## src/rtl/dds_sweep_ctrl_pkg.sv

```systemverilog
// Shared constants and types for the DDS sweep controller.
package dds_sweep_ctrl_pkg;

  localparam logic [1:0] ADDR_FTW_START = 2'd0;
  localparam logic [1:0] ADDR_FTW_STEP  = 2'd1;
  localparam logic [1:0] ADDR_STEP_CNT  = 2'd2;
  localparam logic [1:0] ADDR_DWELL     = 2'd3;

  typedef enum logic [1:0] {
    StIdle,
    StRun,
    StDrain
  } sweep_state_e;

  localparam int unsigned PIPE_DEPTH_DEFAULT = 14;

  // Phase-in to sin/cos latency of cordic_dds.
  function automatic int unsigned dds_lat(input int unsigned pipe_depth);
    return pipe_depth + 2;
  endfunction

  localparam int unsigned LAT = dds_lat(PIPE_DEPTH_DEFAULT);

endpackage

```

## src/rtl/dds_sweep_ctrl_if.sv

```systemverilog
// Host/DDS-facing signal bundle of the sweep controller.
interface dds_sweep_ctrl_if #(
  parameter int unsigned DW    = 16,
  parameter int unsigned ACC_W = 32
);
  logic             cfg_we;
  logic [1:0]       cfg_addr;
  logic [ACC_W-1:0] cfg_wdata;
  logic             start;
  logic             stop;
  logic             busy;
  logic             done;
  logic [DW-1:0]    phase_out;
  logic             phase_vld;
  logic             out_vld;
  logic [15:0]      tone_idx;

  modport master (
    output cfg_we, cfg_addr, cfg_wdata, start, stop,
    input  busy, done, phase_out, phase_vld, out_vld, tone_idx
  );

  modport slave (
    input  cfg_we, cfg_addr, cfg_wdata, start, stop,
    output busy, done, phase_out, phase_vld, out_vld, tone_idx
  );
endinterface

```

## src/rtl/dds_sweep_ctrl_vld_delay.sv

```systemverilog
// Depth-stage 1-bit shift register that aligns the sweep valid flag with DDS outputs.
module dds_vld_delay #(
  parameter int unsigned Depth = 16
) (
  input  logic clk,
  input  logic rst_n,
  input  logic vld_i,
  output logic vld_o
);

  logic [Depth-1:0] sr_q;

  always_ff @(posedge clk or negedge rst_n) begin
    if (!rst_n) begin
      sr_q <= '0;
    end else begin
      sr_q[0] <= vld_i;
      for (int i = 1; i < Depth; i++) begin
        sr_q[i] <= sr_q[i-1];
      end
    end
  end

  assign vld_o = sr_q[Depth-1];

endmodule

```

## src/rtl/dds_sweep_ctrl.sv

```systemverilog
// Phase accumulator plus stepped frequency-sweep FSM feeding cordic_dds.
// Define DDS_SWEEP_CONT_PHASE_EN to keep the accumulator across sweep starts.
module dds_sweep_ctrl
  import dds_sweep_ctrl_pkg::*;
#(
  parameter int unsigned DW         = 16,
  parameter int unsigned ACC_W      = 32,
  parameter int unsigned PIPE_DEPTH = 14
) (
  input logic              clk,
  input logic              rst_n,
  dds_sweep_ctrl_if.slave  ctrl_if
);

  localparam int unsigned Lat       = dds_lat(PIPE_DEPTH);
  localparam logic [15:0] DrainLast = 16'(Lat - 1);

  sweep_state_e     state_q, state_d;
  logic [ACC_W-1:0] ftw_start_q, ftw_start_d;
  logic [ACC_W-1:0] ftw_step_q, ftw_step_d;
  logic [15:0]      step_cnt_q, step_cnt_d;
  logic [15:0]      dwell_q, dwell_d;
  logic [ACC_W-1:0] acc_q, acc_d;
  logic [ACC_W-1:0] ftw_q, ftw_d;
  logic [15:0]      tone_idx_q, tone_idx_d;
  logic [15:0]      dwell_cnt_q, dwell_cnt_d;
  logic [15:0]      drain_cnt_q, drain_cnt_d;
  logic [DW-1:0]    phase_q, phase_d;
  logic             done_q, done_d;
  logic             phase_vld;

  always_ff @(posedge clk or negedge rst_n) begin
    if (!rst_n) begin
      state_q     <= StIdle;
      ftw_start_q <= '0;
      ftw_step_q  <= '0;
      step_cnt_q  <= '0;
      dwell_q     <= 16'd1;
      acc_q       <= '0;
      ftw_q       <= '0;
      tone_idx_q  <= '0;
      dwell_cnt_q <= '0;
      drain_cnt_q <= '0;
      phase_q     <= '0;
      done_q      <= 1'b0;
    end else begin
      state_q     <= state_d;
      ftw_start_q <= ftw_start_d;
      ftw_step_q  <= ftw_step_d;
      step_cnt_q  <= step_cnt_d;
      dwell_q     <= dwell_d;
      acc_q       <= acc_d;
      ftw_q       <= ftw_d;
      tone_idx_q  <= tone_idx_d;
      dwell_cnt_q <= dwell_cnt_d;
      drain_cnt_q <= drain_cnt_d;
      phase_q     <= phase_d;
      done_q      <= done_d;
    end
  end

  always_comb begin
    state_d     = state_q;
    ftw_start_d = ftw_start_q;
    ftw_step_d  = ftw_step_q;
    step_cnt_d  = step_cnt_q;
    dwell_d     = dwell_q;
    acc_d       = acc_q;
    ftw_d       = ftw_q;
    tone_idx_d  = tone_idx_q;
    dwell_cnt_d = dwell_cnt_q;
    drain_cnt_d = drain_cnt_q;
    phase_d     = phase_q;
    done_d      = 1'b0;

    unique case (state_q)
      StIdle: begin
        if (ctrl_if.cfg_we) begin
          unique case (ctrl_if.cfg_addr)
            ADDR_FTW_START: ftw_start_d = ctrl_if.cfg_wdata;
            ADDR_FTW_STEP:  ftw_step_d  = ctrl_if.cfg_wdata;
            ADDR_STEP_CNT:  step_cnt_d  = ctrl_if.cfg_wdata[15:0];
            ADDR_DWELL:     dwell_d     = (ctrl_if.cfg_wdata[15:0] == 16'd0) ?
                                          16'd1 : ctrl_if.cfg_wdata[15:0];
            default: ;
          endcase
        end
        if (ctrl_if.start && !ctrl_if.stop) begin
          state_d     = StRun;
`ifdef DDS_SWEEP_CONT_PHASE_EN
          acc_d       = acc_q;
`else
          acc_d       = '0;
`endif
          ftw_d       = ftw_start_q;
          tone_idx_d  = '0;
          dwell_cnt_d = dwell_q - 16'd1;
        end
      end
      StRun: begin
        acc_d   = acc_q + ftw_q;
        phase_d = acc_q[ACC_W-1 -: DW];
        if (ctrl_if.stop) begin
          state_d     = StDrain;
          drain_cnt_d = '0;
        end else if (dwell_cnt_q != 16'd0) begin
          dwell_cnt_d = dwell_cnt_q - 16'd1;
        end else if (tone_idx_q < step_cnt_q) begin
          ftw_d       = ftw_q + ftw_step_q;
          tone_idx_d  = tone_idx_q + 16'd1;
          dwell_cnt_d = dwell_q - 16'd1;
        end else begin
          state_d     = StDrain;
          drain_cnt_d = '0;
        end
      end
      StDrain: begin
        // Hold off IDLE until the last valid phase has left the DDS pipeline.
        if (drain_cnt_q == DrainLast) begin
          state_d = StIdle;
          done_d  = 1'b1;
        end else begin
          drain_cnt_d = drain_cnt_q + 16'd1;
        end
      end
      default: state_d = StIdle;
    endcase
  end

  assign phase_vld         = (state_q == StRun);
  assign ctrl_if.phase_vld = phase_vld;
  assign ctrl_if.busy      = (state_q != StIdle);
  assign ctrl_if.done      = done_q;
  assign ctrl_if.tone_idx  = tone_idx_q;
  assign ctrl_if.phase_out = phase_vld ? acc_q[ACC_W-1 -: DW] : phase_q;

  dds_vld_delay #(
    .Depth (Lat)
  ) u_vld_delay (
    .clk   (clk),
    .rst_n (rst_n),
    .vld_i (phase_vld),
    .vld_o (ctrl_if.out_vld)
  );

endmodule

```

## src/flat_wrapper.sv

```systemverilog
// flat-port wrapper written by rule: the top's interface ports become plain ports
module dds_sweep_ctrl_flat import dds_sweep_ctrl_pkg::*;
#(
  parameter int unsigned DW         = 16,
  parameter int unsigned ACC_W      = 32,
  parameter int unsigned PIPE_DEPTH = 14
)
  (clk, rst_n, ctrl_if_cfg_we, ctrl_if_cfg_addr, ctrl_if_cfg_wdata, ctrl_if_start, ctrl_if_stop, ctrl_if_busy, ctrl_if_done, ctrl_if_phase_out, ctrl_if_phase_vld, ctrl_if_out_vld, ctrl_if_tone_idx);
  dds_sweep_ctrl_if #(.DW(DW), .ACC_W(ACC_W)) ctrl_if_i ();
  input logic clk;
  input logic rst_n;
  input wire logic [$bits(ctrl_if_i.cfg_we)-1:0] ctrl_if_cfg_we;
  input wire logic [$bits(ctrl_if_i.cfg_addr)-1:0] ctrl_if_cfg_addr;
  input wire logic [$bits(ctrl_if_i.cfg_wdata)-1:0] ctrl_if_cfg_wdata;
  input wire logic [$bits(ctrl_if_i.start)-1:0] ctrl_if_start;
  input wire logic [$bits(ctrl_if_i.stop)-1:0] ctrl_if_stop;
  output wire logic [$bits(ctrl_if_i.busy)-1:0] ctrl_if_busy;
  output wire logic [$bits(ctrl_if_i.done)-1:0] ctrl_if_done;
  output wire logic [$bits(ctrl_if_i.phase_out)-1:0] ctrl_if_phase_out;
  output wire logic [$bits(ctrl_if_i.phase_vld)-1:0] ctrl_if_phase_vld;
  output wire logic [$bits(ctrl_if_i.out_vld)-1:0] ctrl_if_out_vld;
  output wire logic [$bits(ctrl_if_i.tone_idx)-1:0] ctrl_if_tone_idx;
  assign ctrl_if_i.cfg_we = ctrl_if_cfg_we;
  assign ctrl_if_i.cfg_addr = ctrl_if_cfg_addr;
  assign ctrl_if_i.cfg_wdata = ctrl_if_cfg_wdata;
  assign ctrl_if_i.start = ctrl_if_start;
  assign ctrl_if_i.stop = ctrl_if_stop;
  assign ctrl_if_busy = ctrl_if_i.busy;
  assign ctrl_if_done = ctrl_if_i.done;
  assign ctrl_if_phase_out = ctrl_if_i.phase_out;
  assign ctrl_if_phase_vld = ctrl_if_i.phase_vld;
  assign ctrl_if_out_vld = ctrl_if_i.out_vld;
  assign ctrl_if_tone_idx = ctrl_if_i.tone_idx;
  dds_sweep_ctrl #(.DW(DW), .ACC_W(ACC_W), .PIPE_DEPTH(PIPE_DEPTH)) u_core (.clk(clk), .rst_n(rst_n), .ctrl_if(ctrl_if_i));
endmodule
```

## config.mk

```make
export PLATFORM = ihp-sg13g2
export DESIGN_NAME = dds_sweep_ctrl_flat
export DESIGN_NICKNAME = d
export VERILOG_FILES = /design/src/rtl/dds_sweep_ctrl_pkg.sv /design/src/rtl/dds_sweep_ctrl_if.sv /design/src/rtl/dds_sweep_ctrl_vld_delay.sv /design/src/rtl/dds_sweep_ctrl.sv /design/src/flat_wrapper.sv
export SDC_FILE = /design/constraint.sdc
export NUM_CORES = 1
export LEC_CHECK = 0
export BUFFER_PORTS_ARGS = -buffer_cell sg13g2_buf_4
export CORE_ASPECT_RATIO = 1.2
export CORE_MARGIN = 20
export CORE_UTILIZATION = 61
export CTS_BUF_LIST = sg13g2_buf_16
export DETAILED_ROUTE_END_ITERATION = 12
export GPL_TIMING_DRIVEN = 0
export PLACE_DENSITY = 0.88
export SETUP_SLACK_MARGIN = 0.3
export SYNTH_ARGS = -nofsm -noshare
export SYNTH_HDL_FRONTEND = slang
export SYNTH_HIERARCHICAL = 1
export SYNTH_SLANG_ARGS = --single-unit
export TNS_END_PERCENT = 1
```

## constraint.sdc

```tcl
create_clock -name clk -period 2.65 [get_ports clk]
set_clock_uncertainty 0.15 [all_clocks]
set_input_delay 0.1325 -clock clk [delete_from_list [all_inputs] [get_ports clk]]
set_output_delay 0.1325 -clock clk [all_outputs]
set_load 0.1 [all_outputs]
```

==> results.json, run 1 <==
{
  "rr_startpoint": "u_core/ftw_q[0]",
  "crit_family": "compound AO/OA/AOI/OAI gates",
  "nets": 1887,
  "metal2_length_mm": 29.5,
  "p_per_area_mw_per_mm2": 593,
  "grt_pass1_vias": 12300,
  "p_total_mw": 18.3,
  "worstPathArrival_ns": 2.90,
  "worstMarginPinSlew_ns": 0.367,
  "yosysSeqAreaShare": 0.474,
  "drt_first_pass_iters": 7,
  "synth_top_cells_by_count": "dfrbpq_1, o21ai_1, mux2_1, buf_1, nand2_1",
  "maxCapViolations": 0,
  "syn_nets": 1603,
  "cpMaxStageDelayCell": "o21ai_1",
  "slowest_delay_ns": 0.21,
  "syn-cell-area_mm2": 0.0251,
  "setup-tns-final_ns": -1.33,
  "place_congestion": 0.518,
  "cts_tree": "built",
  "numPortBuffers": 74,
  "drv_fanout": 0,
  "fillCellCount": 1497,
  "cts.sink_count": 243,
  "row_count": 58,
  "reg2reg_to": "u_core/ftw_q[31]",
  "nWellTaps": 0,
  "setup_violations": 9,
  "holdCritPathClass": "reg2reg",
  "ys_types": 35,
  "maxSlewHeadroom": 0.854,
  "area.growth.synth_to_final_pct": 22.6,
  "cts.path.max_buffers": 3,
  "seq_area_mm2": 0.0119,
  "core_area_mm2": 0.0405,
  "final_util": 0.759,
  "dieWidth_um": 225,
  "synthMostInstantiatedCell": "dfrbpq_1",
  "viasPerCell": 7.13,
  "wl_metal4_mm": 5.80,
  "ir_drop_v": 0.0108,
  "outcome": "finished, violations left",
  "ys_ff_latch": 243,
  "fmax_mhz": 340,
  "fin_crit_sh": 1.11,
  "leakage_nw": 905,
  "rr_worst_depth": 21,
  "drt-initial-drc-count": 1249,
  "drc": 0,
  "layoutNonFillerInstCount": 1848,
  "reg2reg_slack_ns": -0.29,
  "cp-end-kind": "flip-flop",
  "cts_made_buffers": 40,
  "antenna_found_initial": 0,
  "synth.area.top_cells": "dfrbpq_1, o21ai_1, mux2_1",
  "synth_top_area_frac": 0.474,
  "die_area_mm2": 0.0591,
  "ys.flop_type": "dfrbpq_1",
  "diodes": 0,
  "crit_path_start": "u_core/ftw_q[0]",
  "crit_top_cell": "o21ai_1",
  "insertion_delay_ns": 0.26,
  "routedWlPerCell_um": 32.0,
  "multi_input_area_mm2": 0.0118,
  "clk_pin_slew_ns": 0.03,
  "cp-endpoint": "u_core/ftw_q[31]",
  "avgSynthCellArea_um2": 16.1,
  "path_buf_inv": 7,
  "via_count": 13200,
  "finalWorstSetupSlack_ns": -0.288,
  "placed_cells": 1743,
  "postRouteAntennaNets": 0,
  "dpl.hpwl_mm": 41.2,
  "crit_path_start_kind": "flip-flop",
  "crit_cells": 21,
  "grt_usage": 0.128,
  "worst-endpoint-required_ns": 2.62,
  "syn_inst": 1564,
  "ys_warn_count": 5,
  "period_needed_ns": 2.94,
  "grt_max_degree": 9,
  "crit_type": "reg2reg",
  "place_area_mm2": 0.0270,
  "crit_chain": "buf_8 > buf_16 > a21oi_2 > o21ai_1 > o21ai_1 > a21oi_2 > buf_1 > nor4_2 > nor2b_2 > a21o_1 > a221oi_1 > buf_2 > o21ai_1 > a221oi_1 > buf_2 > nor3_2 > o21ai_1 > buf_2 > buf_8 > nand3_1 > a221oi_1",
  "cp_max_fo": 8,
  "failed_checks": "negative setup slack",
  "root_buffer": "buf_16",
  "yosys.area.top_type": "dfrbpq_1",
  "design_area_mm2": 0.0308,
  "metal3WireLength_mm": 23.7,
  "maxSlewViolCount": 0,
  "grt_overflow": 0,
  "rsz0062_at_grt": "yes",
  "die_height_um": 262,
  "cts_htree_levels": 3,
  "ioPinCount": 75,
  "hold_violations": 0,
  "drive_above_1_share": 0.152,
  "grt_pass1_wl_mm": 89.0,
  "totalWireLength_mm": 59.1,
  "start_util": 0.620
}
how the worst min path moves through the flow:
stage,from,endpoint,slack [ns],cells past startpoint
after CTS,u_core/u_vld_delay/sr_q[5],u_core/u_vld_delay/sr_q[6],0.04,0
after global routing,u_core/u_vld_delay/sr_q[10],u_core/u_vld_delay/sr_q[11],0.04,0
after floorplan,u_core/u_vld_delay/sr_q[9],u_core/u_vld_delay/sr_q[10],0.03,0
final,u_core/u_vld_delay/sr_q[7],u_core/u_vld_delay/sr_q[8],0.04,0
after global placement,u_core/u_vld_delay/sr_q[9],u_core/u_vld_delay/sr_q[10],0.03,0
after detailed placement,u_core/u_vld_delay/sr_q[7],u_core/u_vld_delay/sr_q[8],0.04,0
state kept, by name, indices dropped and copies added, names as in the netlist:
register	flops
u_core/acc_q	32
u_core/ftw_q	32
u_core/ftw_start_q	32
u_core/ftw_step_q	32
u_core/ctrl_if.tone_idx	16
u_core/drain_cnt_q	16
u_core/dwell_cnt_q	16
u_core/dwell_q	16
u_core/phase_q	16
u_core/step_cnt_q	16
u_core/u_vld_delay/sr_q	16
u_core/state_q	2
u_core/ctrl_if.done	1
cells by family after synthesis:
logic type,count (synthesis),share of synthesized area
AOI/OAI and AO/OA,417,0.164
xor gates and xnor gates,76,0.0439
buffers and inverters,228,0.0674
DFF,243,0.474
muxes,105,0.0759
and+or+nand+nor,495,0.175
what timing repair did:
| item | 4_1_cts | 5_1_grt |
|---|---|---|
| setup buffers | 26 | 5 |
| gates resized for setup | 132 | 46 |
| setup endpoints to repair | 118 | 113 |
| hold buffers | 32 | 0 |
| pin swaps | 75 | 44 |
| hold endpoints to repair | 96 | 0 |
report_power, final:
part           total (mW)  internal [mW]  switching (mW)
combinational        7.11           3.02            4.09
sequential           7.69           7.02           0.669
clock                3.45           2.31            1.15
per-layer routing:
layer   global-route usage  vias to the layer above  share of wire
Metal4              0.0117                       11          0.098
Metal2               0.343                     6117           0.50
Metal1                   -                     6184              -
Metal3               0.177                      859           0.40
Metal5                   0                        -         0.0011
area by class of cell:
class | count | share of cell area
clock buffers | 42 | 0.0619
repair buffers | 242 | 0.101
plain buffers | 136 | 0.0489
multi-input cells | 1093 | 0.384
inverters | 92 | 0.0165
flip-flops and latches | 243 | 0.388
cell usage in the layout (no fill, tap or decap), types with 36 or more instances in the layout:
| cell type | Yosys | routed |
|---|---|---|
| nand2_1 | 95 | 85 |
| a21oi_1 | 88 | 74 |
| mux2_1 | 105 | 105 |
| buf_16 | 0 | 56 |
| dfrbpq_1 | 243 | 232 |
| xnor2_1 | 59 | 59 |
| buf_1 | 102 | 182 |
| buf_2 | 20 | 40 |
| buf_4 | 7 | 89 |
| nand2b_1 | 41 | 36 |
| nand3_1 | 78 | 78 |
| o21ai_1 | 217 | 217 |
| nor2_1 | 94 | 91 |
| a22oi_1 | 61 | 61 |
| inv_1 | 91 | 90 |
through the flow:
step | hold slack [ns] | setup WS (ns)
6_report | 0.0407 | -0.288
3_3_place_gp | 0.0348 | -0.276
3_5_place_dp | 0.0359 | -0.772
2_1_floorplan | 0.0336 | 0.255
4_1_cts | 0.0379 | -0.0585
5_1_grt | 0.0408 | -0.411
Note: power is estimated with default switching activity, not from simulation.
==> run 2: changes to the inputs <==
--- a/config.mk
+++ b/config.mk
@@ -6,13 +6,17 @@
 export NUM_CORES = 1
 export LEC_CHECK = 0
 export BUFFER_PORTS_ARGS = -buffer_cell sg13g2_buf_4
+export CELL_PAD_IN_SITES_DETAIL_PLACEMENT = 0
+export CELL_PAD_IN_SITES_GLOBAL_PLACEMENT = 1
 export CORE_ASPECT_RATIO = 1.2
 export CORE_MARGIN = 20
-export CORE_UTILIZATION = 61
+export CORE_UTILIZATION = 50
 export CTS_BUF_LIST = sg13g2_buf_16
 export DETAILED_ROUTE_END_ITERATION = 12
 export GPL_TIMING_DRIVEN = 0
-export PLACE_DENSITY = 0.88
+export HOLD_SLACK_MARGIN = 0.02
+export PLACE_DENSITY = 0.89
+export REMOVE_ABC_BUFFERS = 1
 export SETUP_SLACK_MARGIN = 0.3
 export SYNTH_ARGS = -nofsm -noshare
 export SYNTH_HDL_FRONTEND = slang
==> run 2 against run 1 <==
Compared with the run above: combinational power shrank 12%; hold slack is essentially flat; largest cell class unchanged; power shrank 3.1%; the run still ends with negative setup slack unresolved; clock power is essentially flat.
==> results.json, run 2 (synthesis results as in run 1) <==
{
  "layoutNonFillerInstCount": 1815,
  "holdPathEnd": "u_core/u_vld_delay/sr_q[5]",
  "layout_common_cells": "dfrbpq_1, o21ai_1, buf_1",
  "whs_ns": 0.0404,
  "place_ws_ns": -0.783,
  "drive_above_1_share": 0.132,
  "viasPerCell": 6.81,
  "drt_first_pass_iters": 5,
  "maxSlewViolCount": 0,
  "postRouteAntennaNets": 0,
  "worstHoldPathCells": 0,
  "use_metal4": 0.00130,
  "fmax_mhz": 348,
  "cts_made_buffers": 40,
  "crit_type": "reg2reg",
  "slowest_delay_ns": 0.21,
  "nets": 1854,
  "maxSlewHeadroom": 0.869,
  "ir_drop_v": 0.0176,
  "hold_violations": 0,
  "die_area_mm2": 0.0698,
  "placed_cells": 1651,
  "wl_metal4_mm": 3.08,
  "grt_pass1_vias": 11700,
  "period_needed_ns": 2.87,
  "cts_tree": "built",
  "cp_max_fo": 4,
  "layout_commonest_cell": "dfrbpq_1",
  "numPortBuffers": 74,
  "antenna_found_initial": 0,
  "die_height_um": 285,
  "cts.sink_count": 243,
  "via_count": 12400,
  "p_per_area_mw_per_mm2": 585,
  "worstHoldStart": "u_core/u_vld_delay/sr_q[4]",
  "setup_violations": 10,
  "diodes": 0,
  "cp-end-kind": "flip-flop",
  "cpMaxStageDelayCell": "dfrbpq_2",
  "dieWidth_um": 245,
  "drc": 0,
  "outcome": "finished, violations left",
  "cts_htree_levels": 3,
  "worstPathArrival_ns": 2.85,
  "grt_overflow": 0,
  "area.growth.synth_to_final_pct": 20.4,
  "rsz0062_at_grt": "yes",
  "holdCritPathClass": "reg2reg",
  "worst-endpoint-required_ns": 2.63,
  "crit_top_cell": "buf_1",
  "rr_startpoint": "u_core/dwell_cnt_q[1]",
  "reg2reg_to": "u_core/dwell_cnt_q[1]",
  "grt_max_degree": 9,
  "failed_checks": "negative setup slack",
  "clk_pin_slew_ns": 0.03,
  "final_util": 0.613,
  "row_count": 64,
  "drv_fanout": 0,
  "insertion_delay_ns": 0.26,
  "dpl.hpwl_mm": 37.0,
  "nWellTaps": 0,
  "reg2reg_slack_ns": -0.22,
  "finalWorstSetupSlack_ns": -0.220,
  "metal3_usage": 0.150,
  "crit_path_start_kind": "flip-flop",
  "start_util": 0.509,
  "totalWireLength_mm": 53.0,
  "grt_usage": 0.0967,
  "place_congestion": 0.514,
  "grt_pass1_wl_mm": 80.3,
  "rr_worst_depth": 34,
  "root_buffer": "buf_16",
  "drt-initial-drc-count": 768,
  "routedWlPerCell_um": 29.2,
  "core_area_mm2": 0.0494,
  "ioPinCount": 75,
  "maxCapViolations": 0,
  "busiest_layer": "Metal2",
  "grt_use_metal2": 0.244,
  "metal3WireLength_mm": 22.6,
  "leakage_nw": 1430,
  "cts.path.max_buffers": 3,
  "worstMarginPinSlew_ns": 0.330,
  "metal2_length_mm": 27.4,
  "fin_crit_sh": 1.08
}
-- run 2: changes by cell type in the layout (fill, tap and decap cells not counted), sizes merged --
cell	change
buf	-33
-- run 2: worst max path at each step --
| stage | end | slack, ns | start |
|---|---|---|---|
| after detailed placement | u_core/ftw_q[30] | -0.78 | u_core/dwell_cnt_q[0] |
| final | u_core/dwell_cnt_q[1] | -0.22 | u_core/dwell_cnt_q[1] |
| after global placement | u_core/dwell_cnt_q[3] | -6.27 | u_core/state_q[0] |
| after global routing | u_core/dwell_cnt_q[1] | -0.42 | u_core/dwell_cnt_q[1] |
| after floorplan | u_core/dwell_cnt_q[3] | -2.91 | u_core/state_q[1] |
| after CTS | u_core/ftw_q[31] | -0.02 | u_core/ftw_q[0] |
-- run 2: layout make-up --
cell class | count | area [µm²]
Timing Repair Buffer | 345 | 4110
Fill cell | 2457 | 19100
Inverter | 92 | 508
Multi-Input combinational cell | 1093 | 11800
Clock buffer | 42 | 1910
Sequential cell | 243 | 11900
-- run 2: per-stage QoR --
stage / area (µm²) / power (mW) / TNS (ns)
after CTS: 29800 / 17.4 / -0.0258
final: 30200 / 17.7 / -0.885
after global routing: 30200 / 18.5 / -3.35
after floorplan: 23900 / 12.0 / -241.33
after global placement: 25000 / 13.2 / -669.28
after detailed placement: 26100 / 13.4 / -25.77
-- run 2: routing by layer --
layer | share of wire | vias to the layer above
Metal1 | - | 6113
Metal2 | 0.52 | 5738
Metal3 | 0.43 | 505
Metal4 | 0.058 | 0
Metal5 | 0 | -
-- run 2: what timing repair did --
action                                  4_1_cts  5_1_grt
hold endpoints to repair                     96        0
endpoints found under the setup margin       94       93
setup buffers                                55       35
pin swaps                                    90       34
hold buffers                                 32        0
gates resized for setup                     144       28
-- run 2: report_power, final --
| group | switching [mW] | internal [mW] |
|---|---|---|
| sequential | 0.964 | 7.04 |
| clock | 1.13 | 2.31 |
| combinational | 3.48 | 2.77 |
-- run 2: critical path: cells and delay by family (launching register included) --
family	cells	cell delay [ns]
AOI/OAI and AO/OA	2	0.19
buffers and inverters	31	2.13
and+or+nand+nor	1	0.06
DFF	1	0.21
==> run 3: changes to the inputs <==
--- a/config.mk
+++ b/config.mk
@@ -10,12 +10,12 @@
 export CELL_PAD_IN_SITES_GLOBAL_PLACEMENT = 1
 export CORE_ASPECT_RATIO = 1.2
 export CORE_MARGIN = 20
-export CORE_UTILIZATION = 50
+export CORE_UTILIZATION = 53
 export CTS_BUF_LIST = sg13g2_buf_16
 export DETAILED_ROUTE_END_ITERATION = 12
 export GPL_TIMING_DRIVEN = 0
 export HOLD_SLACK_MARGIN = 0.02
-export PLACE_DENSITY = 0.89
+export PLACE_DENSITY = 0.93
 export REMOVE_ABC_BUFFERS = 1
 export SETUP_SLACK_MARGIN = 0.3
 export SYNTH_ARGS = -nofsm -noshare
==> constraint.sdc (replaced) <==
create_clock -name clk -period 3.5 [get_ports clk]
set_clock_uncertainty 0.15 [all_clocks]
set_input_delay 0.175 -clock clk [delete_from_list [all_inputs] [get_ports clk]]
set_output_delay 0.175 -clock clk [all_outputs]
set_load 0.1 [all_outputs]
==> run 3 against run 2 <==
Compared with the run above: the flow now finishes without violations; hold slack worse by 0.0021 ns; flip-flop and latch count stayed put; power is 27% lower; critical path depth is 16 lower; non-clock buffer count is 84 lower; sequential power is 25% lower; critical path type unchanged; largest power group unchanged.
==> results.json, run 3 (synthesis results as in run 1) <==
{
  "insertion_delay_ns": 0.26,
  "place_ws_ns": 0.130,
  "rr_worst_depth": 18,
  "cts_htree_levels": 3,
  "viasPerCell": 6.84,
  "grt_usage": 0.0984,
  "cts.path.max_buffers": 3,
  "place_area_mm2": 0.0260,
  "ioPinCount": 75,
  "period_needed_ns": 3.08,
  "cp_max_fo": 8,
  "root_buffer": "buf_16",
  "holdCritPathClass": "reg2reg",
  "drive_above_1_share": 0.0803,
  "finalWorstSetupSlack_ns": 0.424,
  "setup-tns-final_ns": 0,
  "totalWireLength_mm": 50.5,
  "whs_ns": 0.0383,
  "cp-end-kind": "flip-flop",
  "area.growth.synth_to_final_pct": 13.9,
  "start_util": 0.540,
  "fmax_mhz": 325,
  "rr_startpoint": "u_core/dwell_cnt_q[0]",
  "die_area_mm2": 0.0664,
  "setup_violations": 0,
  "worstMarginPinSlew_ns": 0.407,
  "maxCapViolations": 0,
  "worst-endpoint-required_ns": 3.49,
  "nWellTaps": 0,
  "worstHoldPathCells": 0,
  "routedWlPerCell_um": 29.2,
  "drc": 0,
  "seq_area_mm2": 0.0119,
  "diodes": 0,
  "design_area_mm2": 0.0286,
  "layout_commonest_cell": "dfrbpq_1",
  "grt_max_degree": 9,
  "drt-initial-drc-count": 639,
  "place_congestion": 0.517,
  "drt_first_pass_iters": 5,
  "grt_overflow": 0,
  "slowest_delay_ns": 0.22,
  "reg2reg_slack_ns": 0.42,
  "postRouteAntennaNets": 0,
  "crit_type": "reg2reg",
  "cts.sink_count": 243,
  "numPortBuffers": 74,
  "layout_common_cells": "dfrbpq_1, o21ai_1, buf_1",
  "maxSlewHeadroom": 0.838,
  "dpl.hpwl_mm": 37.3,
  "maxSlewViolCount": 0,
  "worstHoldStart": "u_core/u_vld_delay/sr_q[10]",
  "holdPathEnd": "u_core/u_vld_delay/sr_q[11]",
  "p_per_area_mw_per_mm2": 451,
  "die_height_um": 278,
  "via_count": 11800,
  "clk_pin_slew_ns": 0.02,
  "cts_tree": "built",
  "cts_made_buffers": 40,
  "crit_path_start_kind": "flip-flop",
  "p_total_mw": 12.9,
  "dieWidth_um": 239,
  "crit_chain": "nor4_2 > nor2b_2 > nand3_1 > nor3_1 > nand2b_1 > nor3_2 > nor2b_2 > nand2b_1 > nor3_2 > buf_2 > nand2_2 > nand2b_1 > buf_1 > buf_2 > buf_2 > and3_1 > a21oi_1 > nand3b_1",
  "core_area_mm2": 0.0465,
  "worstPathArrival_ns": 3.06,
  "outcome": "finished clean",
  "fin_crit_sh": 0.879,
  "multi_input_area_mm2": 0.0115,
  "grt_pass1_vias": 11500,
  "drv_fanout": 0,
  "cpMaxStageDelayCell": "dfrbpq_1",
  "row_count": 62,
  "reg2reg_to": "u_core/ftw_q[17]",
  "rsz0062_at_grt": "yes",
  "antenna_found_initial": 0,
  "hold_violations": 0,
  "nets": 1770,
  "fillCellCount": 2297,
  "ir_drop_v": 0.00686,
  "leakage_nw": 1320,
  "grt_pass1_wl_mm": 78.2
}
## run 3: stage by stage
| step | cells | util |
|---|---|---|
| final | 1731 | 0.615 |
| after global routing | 1731 | 0.615 |
| after CTS | 1722 | 0.613 |
| after detailed placement | 1648 | 0.561 |
| after global placement | 1502 | 0.538 |
| after floorplan | 1428 | - |
## run 3: cell type report
class | instances | share of cell area
clock buffer | 42 | 0.0666
multi-input combinational | 1093 | 0.403
sequential | 243 | 0.416
inverter | 92 | 0.0176
timing repair buffer | 261 | 0.0964
## run 3: worst max-delay path by stage
stage	depth (start not counted)	slack (ns)	from	endpoint
detailed placement	18	0.13	u_core/dwell_cnt_q[0]	u_core/ftw_q[17]
floorplan	7	-2.06	u_core/state_q[1]	u_core/dwell_cnt_q[3]
CTS	17	0.32	u_core/dwell_cnt_q[0]	u_core/ftw_q[4]
global placement	7	-5.31	u_core/state_q[0]	u_core/dwell_cnt_q[3]
finish	18	0.42	u_core/dwell_cnt_q[0]	u_core/ftw_q[17]
global route	18	0.24	u_core/step_cnt_q[0]	u_core/dwell_cnt_q[2]
## run 3: where the power goes
part | internal [mW] | switching, mW | total, mW
Sequential | 5.32 | 0.702 | 6.02
Clock | 1.75 | 0.846 | 2.59
Combinational | 1.79 | 2.51 | 4.29
Total | 8.85 | 4.05 | 12.9
## run 3: timing repair
item,in CTS,in global routing
setup endpoints to repair,19,49
hold buffers,32,0
pin swaps,0,4
setup buffers,0,9
resized for setup,3,5
endpoints found under the hold margin,96,0
## run 3: critical path, delay by kind of cell, from the launching register on
| family | cells | cell delay, ns |
|---|---|---|
| and+or+nand+nor | 13 | 1.84 |
| buffers and inverters | 4 | 0.68 |
| DFF | 1 | 0.22 |
| AOI/OAI and AO/OA | 1 | 0.04 |
## run 3: layer usage
metal / global-route usage / wire length (µm) / vias to the layer above
Metal1: - / - / 5938
Metal2: 0.252 / 26300 / 5543
Metal3: 0.151 / 22000 / 363
Metal4: 0.00172 / 2200 / 2
Metal5: 0 / 28 / -
